[config.mk]
export PLATFORM = ihp-sg13g2
export DESIGN_NAME = uart_rx_param
export DESIGN_NICKNAME = d
export VERILOG_FILES = /design/src/rtl/uart_rx_param.sv
export SDC_FILE = /design/constraint.sdc
export NUM_CORES = 1
export LEC_CHECK = 0
export BUFFER_PORTS_ARGS = -buffer_cell sg13g2_buf_4
export CAP_MARGIN = 30
export CORE_ASPECT_RATIO = 1.25
export CORE_MARGIN = 22
export CORE_UTILIZATION = 55
export DETAILED_ROUTE_END_ITERATION = 10
export GPL_TIMING_DRIVEN = 0
export PLACE_DENSITY_LB_ADDON = 0.15
export SLEW_MARGIN = 20
export SYNTH_ARGS = -nofsm -noshare
export SYNTH_HDL_FRONTEND = slang
export SYNTH_SLANG_ARGS = --single-unit
[constraint.sdc]
create_clock -name clk -period 1.6 [get_ports clk]
set_clock_uncertainty 0.2 [all_clocks]
set_input_delay 0.08 -clock clk [delete_from_list [all_inputs] [get_ports clk]]
set_output_delay 0.08 -clock clk [all_outputs]
set_load 0.05 [all_outputs]
[src/rtl/uart_rx_param.sv]
// Parametrised UART receiver: 2-flop input synchroniser, mid-bit sampling,
// optional parity, 1-2 stop bits, error pulses and a valid/ready output.
`timescale 1ns/1ps
module uart_rx_param #(
  parameter int CLK_FREQ  = 10000000,
  parameter int BAUD_RATE = 115200,
  parameter int DATA_BITS = 8,
  parameter int PARITY    = 0,
  parameter int STOP_BITS = 1
) (
  input  logic                 clk,
  input  logic                 rst_n,
  input  logic                 rx,
  output logic [DATA_BITS-1:0] out_data,
  output logic                 out_valid,
  input  logic                 out_ready,
  output logic                 parity_err,
  output logic                 frame_err,
  output logic                 overrun,
  output logic                 busy
);

  localparam int unsigned CPB = CLK_FREQ / BAUD_RATE;
  localparam int unsigned CW  = $clog2(CPB);
  localparam logic [CW-1:0] CNT_LAST = CW'(CPB - 1);
  localparam logic [CW-1:0] CNT_HALF = CW'(CPB / 2 - 1);
  localparam logic [3:0] DATA_LAST = 4'(DATA_BITS - 1);
  localparam logic [3:0] STOP_LAST = 4'(STOP_BITS - 1);

  localparam logic [2:0] S_IDLE      = 3'd0;
  localparam logic [2:0] S_START     = 3'd1;
  localparam logic [2:0] S_DATA      = 3'd2;
  localparam logic [2:0] S_PARITY    = 3'd3;
  localparam logic [2:0] S_STOP      = 3'd4;
  localparam logic [2:0] S_WAIT_HIGH = 3'd5;

  logic                 sync1_q, sync2_q, rx_s;
  logic [2:0]           state_q, state_d;
  logic [CW-1:0]        cnt_q, cnt_d;
  logic [3:0]           idx_q, idx_d;
  logic [DATA_BITS-1:0] shreg_q, shreg_d;
  logic                 perr_q, perr_d;
  logic                 done_q, done_d;
  logic                 ferr_q, ferr_d;
  logic                 ovr_q, ovr_d;
  logic [DATA_BITS-1:0] data_q, data_d;
  logic                 valid_q, valid_d;
  logic                 perr_out_q, perr_out_d;

  assign rx_s = sync2_q;

  // Two-flop synchroniser for the asynchronous line; idles high.
  always_ff @(posedge clk or negedge rst_n) begin
    if (!rst_n) begin
      sync1_q <= 1'b1;
      sync2_q <= 1'b1;
    end else begin
      sync1_q <= rx;
      sync2_q <= sync1_q;
    end
  end

  // Frame sequencer: bit timing, sampling and per-frame error detection.
  always_comb begin
    state_d = state_q;
    cnt_d   = cnt_q + CW'(1);
    idx_d   = idx_q;
    shreg_d = shreg_q;
    perr_d  = perr_q;
    done_d  = 1'b0;
    ferr_d  = 1'b0;
    case (state_q)
      S_IDLE: begin
        cnt_d = '0;
        if (!rx_s) state_d = S_START;
      end
      S_START: begin
        if (cnt_q == CNT_HALF) begin
          cnt_d = '0;
          if (rx_s) begin
            state_d = S_IDLE;
          end else begin
            state_d = S_DATA;
            idx_d   = '0;
            perr_d  = 1'b0;
          end
        end
      end
      S_DATA: begin
        if (cnt_q == CNT_LAST) begin
          cnt_d   = '0;
          shreg_d = {rx_s, shreg_q[DATA_BITS-1:1]};
          if (idx_q == DATA_LAST) begin
            idx_d   = '0;
            state_d = (PARITY != 0) ? S_PARITY : S_STOP;
          end else begin
            idx_d = idx_q + 4'd1;
          end
        end
      end
      S_PARITY: begin
        if (cnt_q == CNT_LAST) begin
          cnt_d   = '0;
          perr_d  = (PARITY == 1) ? ~(^shreg_q ^ rx_s) : (^shreg_q ^ rx_s);
          idx_d   = '0;
          state_d = S_STOP;
        end
      end
      S_STOP: begin
        if (cnt_q == CNT_LAST) begin
          cnt_d = '0;
          if (!rx_s) begin
            ferr_d  = 1'b1;
            state_d = S_WAIT_HIGH;
          end else if (idx_q == STOP_LAST) begin
            // Leave at mid-stop so a following start bit is never missed.
            done_d  = 1'b1;
            state_d = S_IDLE;
          end else begin
            idx_d = idx_q + 4'd1;
          end
        end
      end
      S_WAIT_HIGH: begin
        cnt_d = '0;
        if (rx_s) state_d = S_IDLE;
      end
      default: begin
        cnt_d   = '0;
        state_d = S_IDLE;
      end
    endcase
  end

  // Sequencer state registers.
  always_ff @(posedge clk or negedge rst_n) begin
    if (!rst_n) begin
      state_q <= S_IDLE;
      cnt_q   <= '0;
      idx_q   <= '0;
      shreg_q <= '0;
      perr_q  <= 1'b0;
      done_q  <= 1'b0;
      ferr_q  <= 1'b0;
    end else begin
      state_q <= state_d;
      cnt_q   <= cnt_d;
      idx_q   <= idx_d;
      shreg_q <= shreg_d;
      perr_q  <= perr_d;
      done_q  <= done_d;
      ferr_q  <= ferr_d;
    end
  end

  // Output handshake: load a finished frame if the slot is free or being
  // accepted this cycle, otherwise drop it and flag overrun.
  always_comb begin
    valid_d    = valid_q;
    data_d     = data_q;
    perr_out_d = perr_out_q;
    ovr_d      = 1'b0;
    if (valid_q && out_ready) begin
      valid_d    = 1'b0;
      perr_out_d = 1'b0;
    end
    if (done_q) begin
      if (!valid_q || out_ready) begin
        data_d     = shreg_q;
        perr_out_d = perr_q;
        valid_d    = 1'b1;
      end else begin
        ovr_d = 1'b1;
      end
    end
  end

  // Output registers.
  always_ff @(posedge clk or negedge rst_n) begin
    if (!rst_n) begin
      data_q     <= '0;
      valid_q    <= 1'b0;
      perr_out_q <= 1'b0;
      ovr_q      <= 1'b0;
    end else begin
      data_q     <= data_d;
      valid_q    <= valid_d;
      perr_out_q <= perr_out_d;
      ovr_q      <= ovr_d;
    end
  end

  assign out_data   = data_q;
  assign out_valid  = valid_q;
  assign parity_err = perr_out_q;
  assign frame_err  = ferr_q;
  assign overrun    = ovr_q;
  assign busy       = (state_q != S_IDLE);

endmodule

==> qor.txt, run 1 <==
DRC = 0
Status = completed
Final WL = 4930 um
Worst Tran Pin Value = 0.421 ns
Die X = 113 um
Largest area contributor in the netlist = dfrbpq_1
Antenna violations before repair = 0
Fmax = 0.652 GHz
DRT antenna net count = 0
Synth cell types = 28
Pin count of the biggest net entering global routing = 9
Global Route Usage Sum = 4.91%
I/O pins = 17
Switching share of power = 24.7%
GP Congestion = 0.487
CP startpoint kind = flip-flop
Min Hold Slack = 0.00370 ns
Proportion of netlist area held by the largest area contributor = 56.8%
Wire length of the first global-routing pass = 8000 um
Post-route minimum period = 1.53 ns
Power share of the clock group = 16.7%
Max-fanout violation count = 0
Worst-path maximum fanout = 8
Sw power = 623 uW
Post-synthesis cell count = 167
Power Density = 666 nW/um2
Final setup viols = 0
Initial Util = 57.4%
Worst Setup End Kind = flip-flop
Metal4 Usage GRT = 0%
Most frequent cells in the layout = dfrbpq_1, buf_4, mux2_1
Mapped Nets = 171
FP Rows = 22
Synthesized cell area = 3270 um2
Arrival @ worst endpoint = 1.44 ns
TAP cells = 0
TritonCTS Buffers = 9
ANT cells = 0
Post-synthesis sequential area ratio = 56.8%
Num Clock Sinks = 38
Nets@finish = 212
Routed via count = 1278
Commonest non-fill, non-tap cell in the layout = dfrbpq_1
Pint = 1900 uW
Slew Viols, Final = 0
Initial DRC count = 82
Final Hold Fails = 0
Port-buffer cells = 16
Reg power frac = 59.2%
Max-cap violations = 0
Grt Metal3 use = 6.72%
H-tree lvl count = 3
Combinational share of power = 24.2%
Worst-Skew Late Latency = 0.22 ns
Period utilization = 95.8%
Total Die Area = 14700 um2
Synth-to-Final Area Change = 15.6%
Die span in y = 130 um
Drt via density = 6.14
Number of global-route vias before repair = 1304
Clock tree from TritonCTS = done
Crit Path Category = flip-flop to flip-flop
Worst-case vdd ir drop = 8.80 mV
Hold crit path type = flip-flop to flip-flop
Final Util = 66.3%
Core area = 5710 um2
Congestion Overflow GR = 0
Synth area leaders = dfrbpq_1, mux2_1, xnor2_1
Pleak = 0.143 uW
WP data required = 1.50 ns
Yosys warning count = 1
Syn avg cell area = 19.6 um2
Clock Tree Root = buf_4
Metal2 Usage GRT = 13.7%
Maximum clock path buffer count = 2
Placed wire-length estimate = 3680 um
Routed WL per cell = 23.7 um
FF+latch count, synth = 38
Ratio of cells with drive above 1 in the final layout = 16.3%
Most Used Layer, Global Route = Metal2
Rel. slew slack = 83.2%
Detailed Routing Iterations Pass 1 = 4
Most common flop cell mapped by yosys = dfrbpq_1
Clock-pin slew on the worst setup and hold paths = 0.04 ns
worst paths after layout:
| kind | start | end | slack (ns) | depth (start not counted) |
|---|---|---|---|---|
| max | state_q[2]$_DFFE_PN0P_ | state_q[0]$_DFFE_PN0P_ | 0.07 | 9 |
| min in group asynchronous | rst_n | cnt_q[6]$_DFF_PN0_ | 0.02 | 2 |
| max reg2reg | state_q[2]$_DFFE_PN0P_ | state_q[0]$_DFFE_PN0P_ | 0.07 | 9 |
| min reg2reg | sync1_q$_DFF_PN1_ | rx_s$_DFF_PN1_ | 0.004 | 0 |
| min | sync1_q$_DFF_PN1_ | rx_s$_DFF_PN1_ | 0.004 | 0 |
| max in group asynchronous | rst_n | out_valid$_DFF_PN0_ | 0.84 | 3 |
cells by family (layout without fill, tap and decap cells):
kind of cell / after synthesis / after routing / synth area share (%)
flip-flops: 38 / 38 / 56.8
AO/OA/AOI/OAI: 23 / 23 / 6.70
buffers and inverters: 10 / 51 / 2.27
XOR/XNOR: 13 / 13 / 5.76
AND/OR/NAND/NOR: 64 / 64 / 17.8
multiplexers: 19 / 19 / 10.6
synth_stat cells, drive strengths merged, types with 3 or more instances:
cell type  number
dfrbpq         38
mux2           19
nor2           15
nand2          12
o21ai          12
nand2b         10
xnor2          10
inv             8
a21oi           6
nand3           5
a22oi           4
and2            4
nor3            3
or4             3
xor2            3
power groups by stage:
stage | registers, uW | clock network (uW) | logic, uW
after CTS | 1490 | 433 | 570
after detailed placement | 1500 | 0 | 560
after global routing | 1500 | 465 | 662
final | 1490 | 420 | 610
after floorplan | 1490 | 0 | 416
after global placement | 1500 | 0 | 530
stage by stage:
step | area [um2] | instances | setup TNS, ns | setup WS, ns | power, uW
2_1_floorplan | 3270 | 167 | 0 | 0.232 | 1910
3_3_place_gp | 3510 | 183 | 0 | 0.0474 | 2030
3_5_place_dp | 3570 | 192 | -0.126 | -0.0531 | 2060
4_1_cts | 3760 | 206 | 0 | 0.0105 | 2490
5_1_grt | 3780 | 208 | -0.00331 | -0.00170 | 2630
6_report | 3780 | 208 | 0 | 0.0666 | 2520
what timing repair did:
| action | 4_1_cts | 5_1_grt |
|---|---|---|
| endpoints found under the hold margin | 4 | 0 |
| hold buffers | 2 | 0 |
| setup endpoints to repair | 4 | 14 |
| setup buffers | 1 | 2 |
| resized for setup | 0 | 3 |
| pin swaps | 1 | 1 |
final cells by class:
| class | count | area [um2] |
|---|---|---|
| fillers | 270 | 1920 |
| plain buffers | 2 | 30.8 |
| inverters | 8 | 43.5 |
| clock buffers | 9 | 131 |
| repair buffers | 30 | 357 |
| flip-flops and latches | 38 | 1860 |
| clock inverters | 2 | 10.9 |
| multi-input cells | 119 | 1350 |
routing by layer:
layer   wire [um]  share of wire (%)  up-vias
Metal5          0                  0        -
Metal4        125                2.5        0
Metal2       2850                 58      564
Metal3       1950                 40       27
Metal1          -                  -      687
flip-flops by register name (all words and copies together) (netlist names), 3 cells and up:
register  count
cnt_q         7
out_data      8
idx_q         4
state_q       3
shreg_q       8
worst max-delay path: stages, from the launching register on:
cell      delay, ns
dfrbpq_1       0.19
buf_8          0.08
buf_2          0.11
nand2b_1       0.12
nor2_1         0.08
a22oi_1        0.13
buf_1          0.13
and3_1         0.17
and2_1         0.11
mux2_1         0.09
Note: power is estimated with default switching activity, not from simulation.
==> inputs of run 2 (changes only) <==
--- a/config.mk
+++ b/config.mk
@@ -5,13 +5,14 @@
 export SDC_FILE = /design/constraint.sdc
 export NUM_CORES = 1
 export LEC_CHECK = 0
-export BUFFER_PORTS_ARGS = -buffer_cell sg13g2_buf_4
 export CAP_MARGIN = 30
 export CORE_ASPECT_RATIO = 1.25
 export CORE_MARGIN = 22
 export CORE_UTILIZATION = 55
 export DETAILED_ROUTE_END_ITERATION = 10
+export DONT_BUFFER_PORTS = 1
 export GPL_TIMING_DRIVEN = 0
+export HOLD_SLACK_MARGIN = 0.1
 export PLACE_DENSITY_LB_ADDON = 0.15
 export SLEW_MARGIN = 20
 export SYNTH_ARGS = -nofsm -noshare
==> qor.txt, run 2 (synthesis results as in run 1) <==
Status = completed
Min Hold Slack = 0.101 ns
Setup TNS = 0 ns
Placed wire-length estimate = 3270 um
Synth-to-Final Area Change = 11.4%
Largest stage delay, worst path = 0.20 ns
I/O pins = 17
Worst-path maximum fanout = 8
Total Die Area = 14700 um2
Most frequent cells in the layout = dfrbpq_1, mux2_1, nor2_1, buf_1, o21ai_1
Maximum clock path buffer count = 2
Fill count = 287
Slew Viols, Final = 0
Nets@finish = 204
Post-DP Area = 3300 um2
Placed insts = 170
Number of global-route vias before repair = 1233
Arrival @ worst endpoint = 1.43 ns
Pleak = 0.147 uW
Crit Path Category = flip-flop to flip-flop
H-tree lvl count = 3
Critical path's most frequent cell = mux2_1
Port-buffer cells = 0
Post-route design area = 3650 um2
Antenna violations before repair = 0
Pin count of the biggest net entering global routing = 39
Rel. slew slack = 87.4%
Ratio of cells with drive above 1 in the final layout = 11.0%
Worst-Skew Late Latency = 0.23 ns
Max-cap violations = 0
Power Density = 696 nW/um2
Initial Util = 57.4%
Initial DRC count = 74
Routed wl Metal4 = 167 um
Congestion Overflow GR = 0
Max-fanout violation count = 0
CP startpoint kind = flip-flop
Hold crit path type = flip-flop to flip-flop
TritonCTS Buffers = 9
Detailed Routing Iterations Pass 1 = 4
Post-route minimum period = 1.52 ns
WP data required = 1.51 ns
FP Rows = 22
Worst-case vdd ir drop = 6.27 mV
DRT antenna net count = 0
Num Clock Sinks = 38
Routed via count = 1276
Final WL = 4990 um
Die X = 113 um
Final Hold Fails = 0
Global Route Usage Sum = 4.87%
Worst path slowest cell = mux2_1
Clock tree from TritonCTS = done
Fmax = 0.657 GHz
Wire length on Metal2 = 2770 um
Clock Tree Root = buf_4
Routed WL per cell = 25.0 um
Pwr Total = 2540 uW
Clock-pin slew on the worst setup and hold paths = 0.04 ns
GP Congestion = 0.486
Worst hold path cell count = 2
Critical Path Stages = 8
Drt via density = 6.38
Wire length of the first global-routing pass = 7760 um
RSZ-0062 raised after global routing = true
Worst Setup End Kind = flip-flop
Worst Tran Pin Value = 0.317 ns
Period utilization = 95.1%
DR top layer = Metal4
Metal3 routed WL = 2050 um
ANT cells = 0
Reg2reg path depth = 8
Die span in y = 130 um
Final setup viols = 0
TAP cells = 0
Final Non-Filler Cells = 200
Core area = 5710 um2
Crit-path cells = buf_8 > buf_2 > mux2_1 > a22oi_1 > buf_1 > and3_2 > and2_1 > mux2_1
WP buf/inv = 3
DRC = 0
Cell family with most CP delay = buffers and inverters
Commonest non-fill, non-tap cell in the layout = dfrbpq_1
-- run 2: cell count changes in the layout (fill, tap and decap cells not counted), sizes merged --
cell | before | now
dlygate4sd3 | 2 | 5
buf | 39 | 28
-- run 2: final timing paths --
| path | startpoint | endpoint | slack [ns] |
|---|---|---|---|
| max | state_q[2]$_DFFE_PN0P_ | state_q[0]$_DFFE_PN0P_ | 0.08 |
| min | perr_q$_DFFE_PN0P_ | perr_q$_DFFE_PN0P_ | 0.10 |
| max reg2reg | state_q[2]$_DFFE_PN0P_ | state_q[0]$_DFFE_PN0P_ | 0.08 |
| min reg2reg | perr_q$_DFFE_PN0P_ | perr_q$_DFFE_PN0P_ | 0.10 |
| max in group asynchronous | rst_n | overrun$_DFF_PN0_ | 0.34 |
| min in group asynchronous | rst_n | state_q[0]$_DFFE_PN0P_ | 0.32 |
-- run 2: stage by stage --
| step | util, % | setup WS, ns |
|---|---|---|
| final | 63.9 | 0.0779 |
| after global routing | 63.9 | -0.0188 |
| after CTS | 62.5 | 0.0401 |
| after detailed placement | 57.8 | -0.0376 |
| after global placement | 57.4 | 0.0506 |
| after floorplan | - | 0.232 |
-- run 2: layout make-up --
class	instances	area, um2	share of cell area [%]
Buffer	2	30.8	0.846
Clock buffer	9	131	3.58
Clock inverter	2	10.9	0.299
Inverter	8	43.5	1.19
Multi-Input combinational cell	119	1360	37.2
Sequential cell	38	1870	51.1
Timing Repair Buffer	22	210	5.77
-- run 2: report_power, final --
group | switching, uW | internal, uW
clock | 206 | 209
combinational | 336 | 287
sequential | 81.4 | 1420
total | 623 | 1920
-- run 2: metal layers --
| layer | global-route usage, % | vias to the layer above |
|---|---|---|
| Metal5 | 0 | - |
| Metal2 | 12.8 | 575 |
| Metal1 | - | 670 |
| Metal4 | 0 | 0 |
| Metal3 | 7.30 | 31 |
-- run 2: tightest hold or removal path, stage by stage, from the launching register on --
cell and delay, ns:
dfrbpq_1 0.19, o21ai_1 0.04, o21ai_1 0.04
-- run 2: repair_timing --
action,in CTS,in global routing
endpoints found under the hold margin,43,0
resized for setup,0,7
pin swaps,2,1
hold buffers,5,0
setup endpoints to repair,4,14
setup buffers,6,2
==> inputs of run 3 (changes only) <==
--- a/config.mk
+++ b/config.mk
@@ -5,6 +5,7 @@
 export SDC_FILE = /design/constraint.sdc
 export NUM_CORES = 1
 export LEC_CHECK = 0
+export ABC_AREA = 1
 export CAP_MARGIN = 30
 export CORE_ASPECT_RATIO = 1.25
 export CORE_MARGIN = 22
==> qor.txt, run 3 <==
Worst hold path cell count = 2
Routed via count = 1444
Worst-case vdd ir drop = 6.24 mV
Period utilization = 89.7%
Most frequent cells in the layout = nand2_1, dfrbpq_1, o21ai_1
Synth cell types = 23
Crit Path Category = flip-flop to flip-flop
I/O pins = 17
Rel. slew slack = 87.5%
Min Hold Slack = 0.104 ns
Final WL = 5370 um
Switching share of power = 25.3%
DRT antenna net count = 0
Worst Setup End Kind = flip-flop
Synth-to-Final Area Change = 8.99%
DRC = 0
Detailed Routing Iterations Pass 1 = 4
Clock tree from TritonCTS = done
Hold crit path type = flip-flop to flip-flop
Max-cap violations = 0
Num Clock Sinks = 38
Nets@finish = 247
Congestion Overflow GR = 0
Status = completed
Reg2reg setup slack = 0.16 ns
Maximum clock path buffer count = 2
FP Rows = 23
Mapped Nets = 222
Yosys warning count = 1
Crit path launch = state_q[1]$_DFFE_PN0P_
Slew Viols, Final = 0
Setup TNS = 0 ns
Most common flop cell mapped by yosys = dfrbpq_1
Initial DRC count = 84
Core area = 6090 um2
Min-Delay Endpoint = perr_q$_DFFE_PN0P_
Post-route minimum period = 1.44 ns
Fill count = 316
Placed wire-length estimate = 3850 um
Most common cell in the netlist = nand2_1
Final setup viols = 0
GP Congestion = 0.457
Clock-pin slew on the worst setup and hold paths = 0.04 ns
Hold Startpoint = perr_q$_DFFE_PN0P_
Post-synthesis sequential area ratio = 54.6%
FF+latch count, synth = 38
Ratio of cells with drive above 1 in the final layout = 14.4%
Port-buffer cells = 0
Power share of the clock group = 17.7%
Worst Tran Pin Value = 0.313 ns
TAP cells = 0
RSZ-0062 raised after global routing = false
Max-fanout violation count = 0
Power Density = 637 nW/um2
Routed WL per cell = 22.1 um
ANT cells = 0
Worst-path maximum fanout = 8
Commonest non-fill, non-tap cell in the layout = nand2_1
Global Route Usage Sum = 5.11%
Reg-to-reg endpoint = shreg_q[3]$_DFFE_PN0P_
Final Util = 61.0%
H-tree lvl count = 3
Final Hold Fails = 0
Antenna violations before repair = 0
Arrival @ worst endpoint = 1.32 ns
Pin count of the biggest net entering global routing = 39
Post-synthesis cell count = 218
Wire length of the first global-routing pass = 8330 um
Synth area leaders = dfrbpq_1, nand2_1, o21ai_1
Proportion of netlist area held by the largest area contributor = 54.6%
Number of global-route vias before repair = 1430
Reg power frac = 62.0%
TritonCTS Buffers = 9
Initial Util = 56.0%
Reg2reg start = state_q[1]$_DFFE_PN0P_
Clock Tree Root = buf_4
Pint = 1770 uW
Fmax = 0.696 GHz
Synthesized cell area = 3410 um2
Combinational share of power = 20.3%
Die X = 114 um
Largest area contributor in the netlist = dfrbpq_1
Syn avg cell area = 15.6 um2
Pwr Total = 2370 uW
Synth cell count leaders = nand2_1, dfrbpq_1, o21ai_1
CP startpoint kind = flip-flop
Sw power = 599 uW
Drt via density = 5.94
Reg2reg path depth = 7
Pleak = 0.166 uW
Worst-Skew Late Latency = 0.22 ns
Die span in y = 132 um
WP data required = 1.49 ns
Total Die Area = 15100 um2
-- run 3: cell count changes in the layout (fill, tap and decap cells not counted), sizes merged, moves of 6 or more --
cell / change
buf: -8
inv: +14
mux2: -18
nand2: +48
nand3: +8
nor2: +6
nor3: +8
o21ai: +10
xnor2: -6
-- run 3: cell families (layout without fill, tap and decap cells) --
family,after synthesis,count (layout),synth area share (%)
AOI/OAI and AO/OA,30,30,8.03
DFF,38,38,54.6
and+or+nand+nor,115,115,28.2
buffers and inverters,25,50,4.79
muxes,1,1,0.532
xor gates and xnor gates,9,9,3.83
-- run 3: worst max path at each step --
stage | to | slack, ns | depth (start not counted)
after floorplan | out_data[5]$_DFFE_PN0P_ | 0.40 | 5
after global placement | out_data[6]$_DFFE_PN0P_ | 0.23 | 5
after detailed placement | shreg_q[6]$_DFFE_PN0P_ | 0.1 | 7
after CTS | shreg_q[6]$_DFFE_PN0P_ | 0.05 | 7
after global routing | out_data[5]$_DFFE_PN0P_ | 0.07 | 6
final | shreg_q[3]$_DFFE_PN0P_ | 0.16 | 7
-- run 3: power by group through the flow --
stage / Combinational (uW) / Sequential, uW / Clock, uW
4_1_cts: 473 / 1460 / 429
3_3_place_gp: 437 / 1470 / 0
3_5_place_dp: 454 / 1480 / 0
5_1_grt: 532 / 1470 / 466
2_1_floorplan: 369 / 1460 / 0
6_report: 481 / 1470 / 419
-- run 3: repair_timing --
item / CTS / global route
setup buffers: 0 / 0
endpoints found under the setup margin: 0 / 8
gates resized for setup: 0 / 2
hold buffers: 6 / 0
hold endpoints to repair: 47 / 0
-- run 3: worst max-delay path: stages (launching register included) --
cell and delay, ns:
dfrbpq_1 0.26, inv_2 0.10, nor3_2 0.14, nand3_1 0.12, buf_2 0.13, buf_4 0.10
buf_1 0.15, o21ai_1 0.12
-- run 3: layer usage --
metal / wire length, um / up-vias / track usage, %
Metal1: - / 781 / -
Metal2: 3170 / 637 / 13.6
Metal3: 2080 / 26 / 7.47
Metal4: 105 / 0 / 0
Metal5: 0 / - / 0
-- run 3: area by class of cell --
| cell class | instances | area, um2 | area share (%) |
|---|---|---|---|
| Sequential cell | 38 | 1860 | 50.1 |
| Multi-Input combinational cell | 155 | 1390 | 37.5 |
| Buffer | 3 | 30.8 | 0.830 |
| Clock buffer | 9 | 131 | 3.51 |
| Timing Repair Buffer | 14 | 156 | 4.20 |
| Clock inverter | 2 | 10.9 | 0.293 |
| Inverter | 22 | 132 | 3.56 |
-- run 3: stage by stage --
stage	instances	worst slack (ns)	area, um2
after detailed placement	221	0.0951	3430
after global routing	243	0.0724	3720
after CTS	238	0.0542	3670
after global placement	218	0.232	3410
after floorplan	218	0.395	3410
final	243	0.164	3720
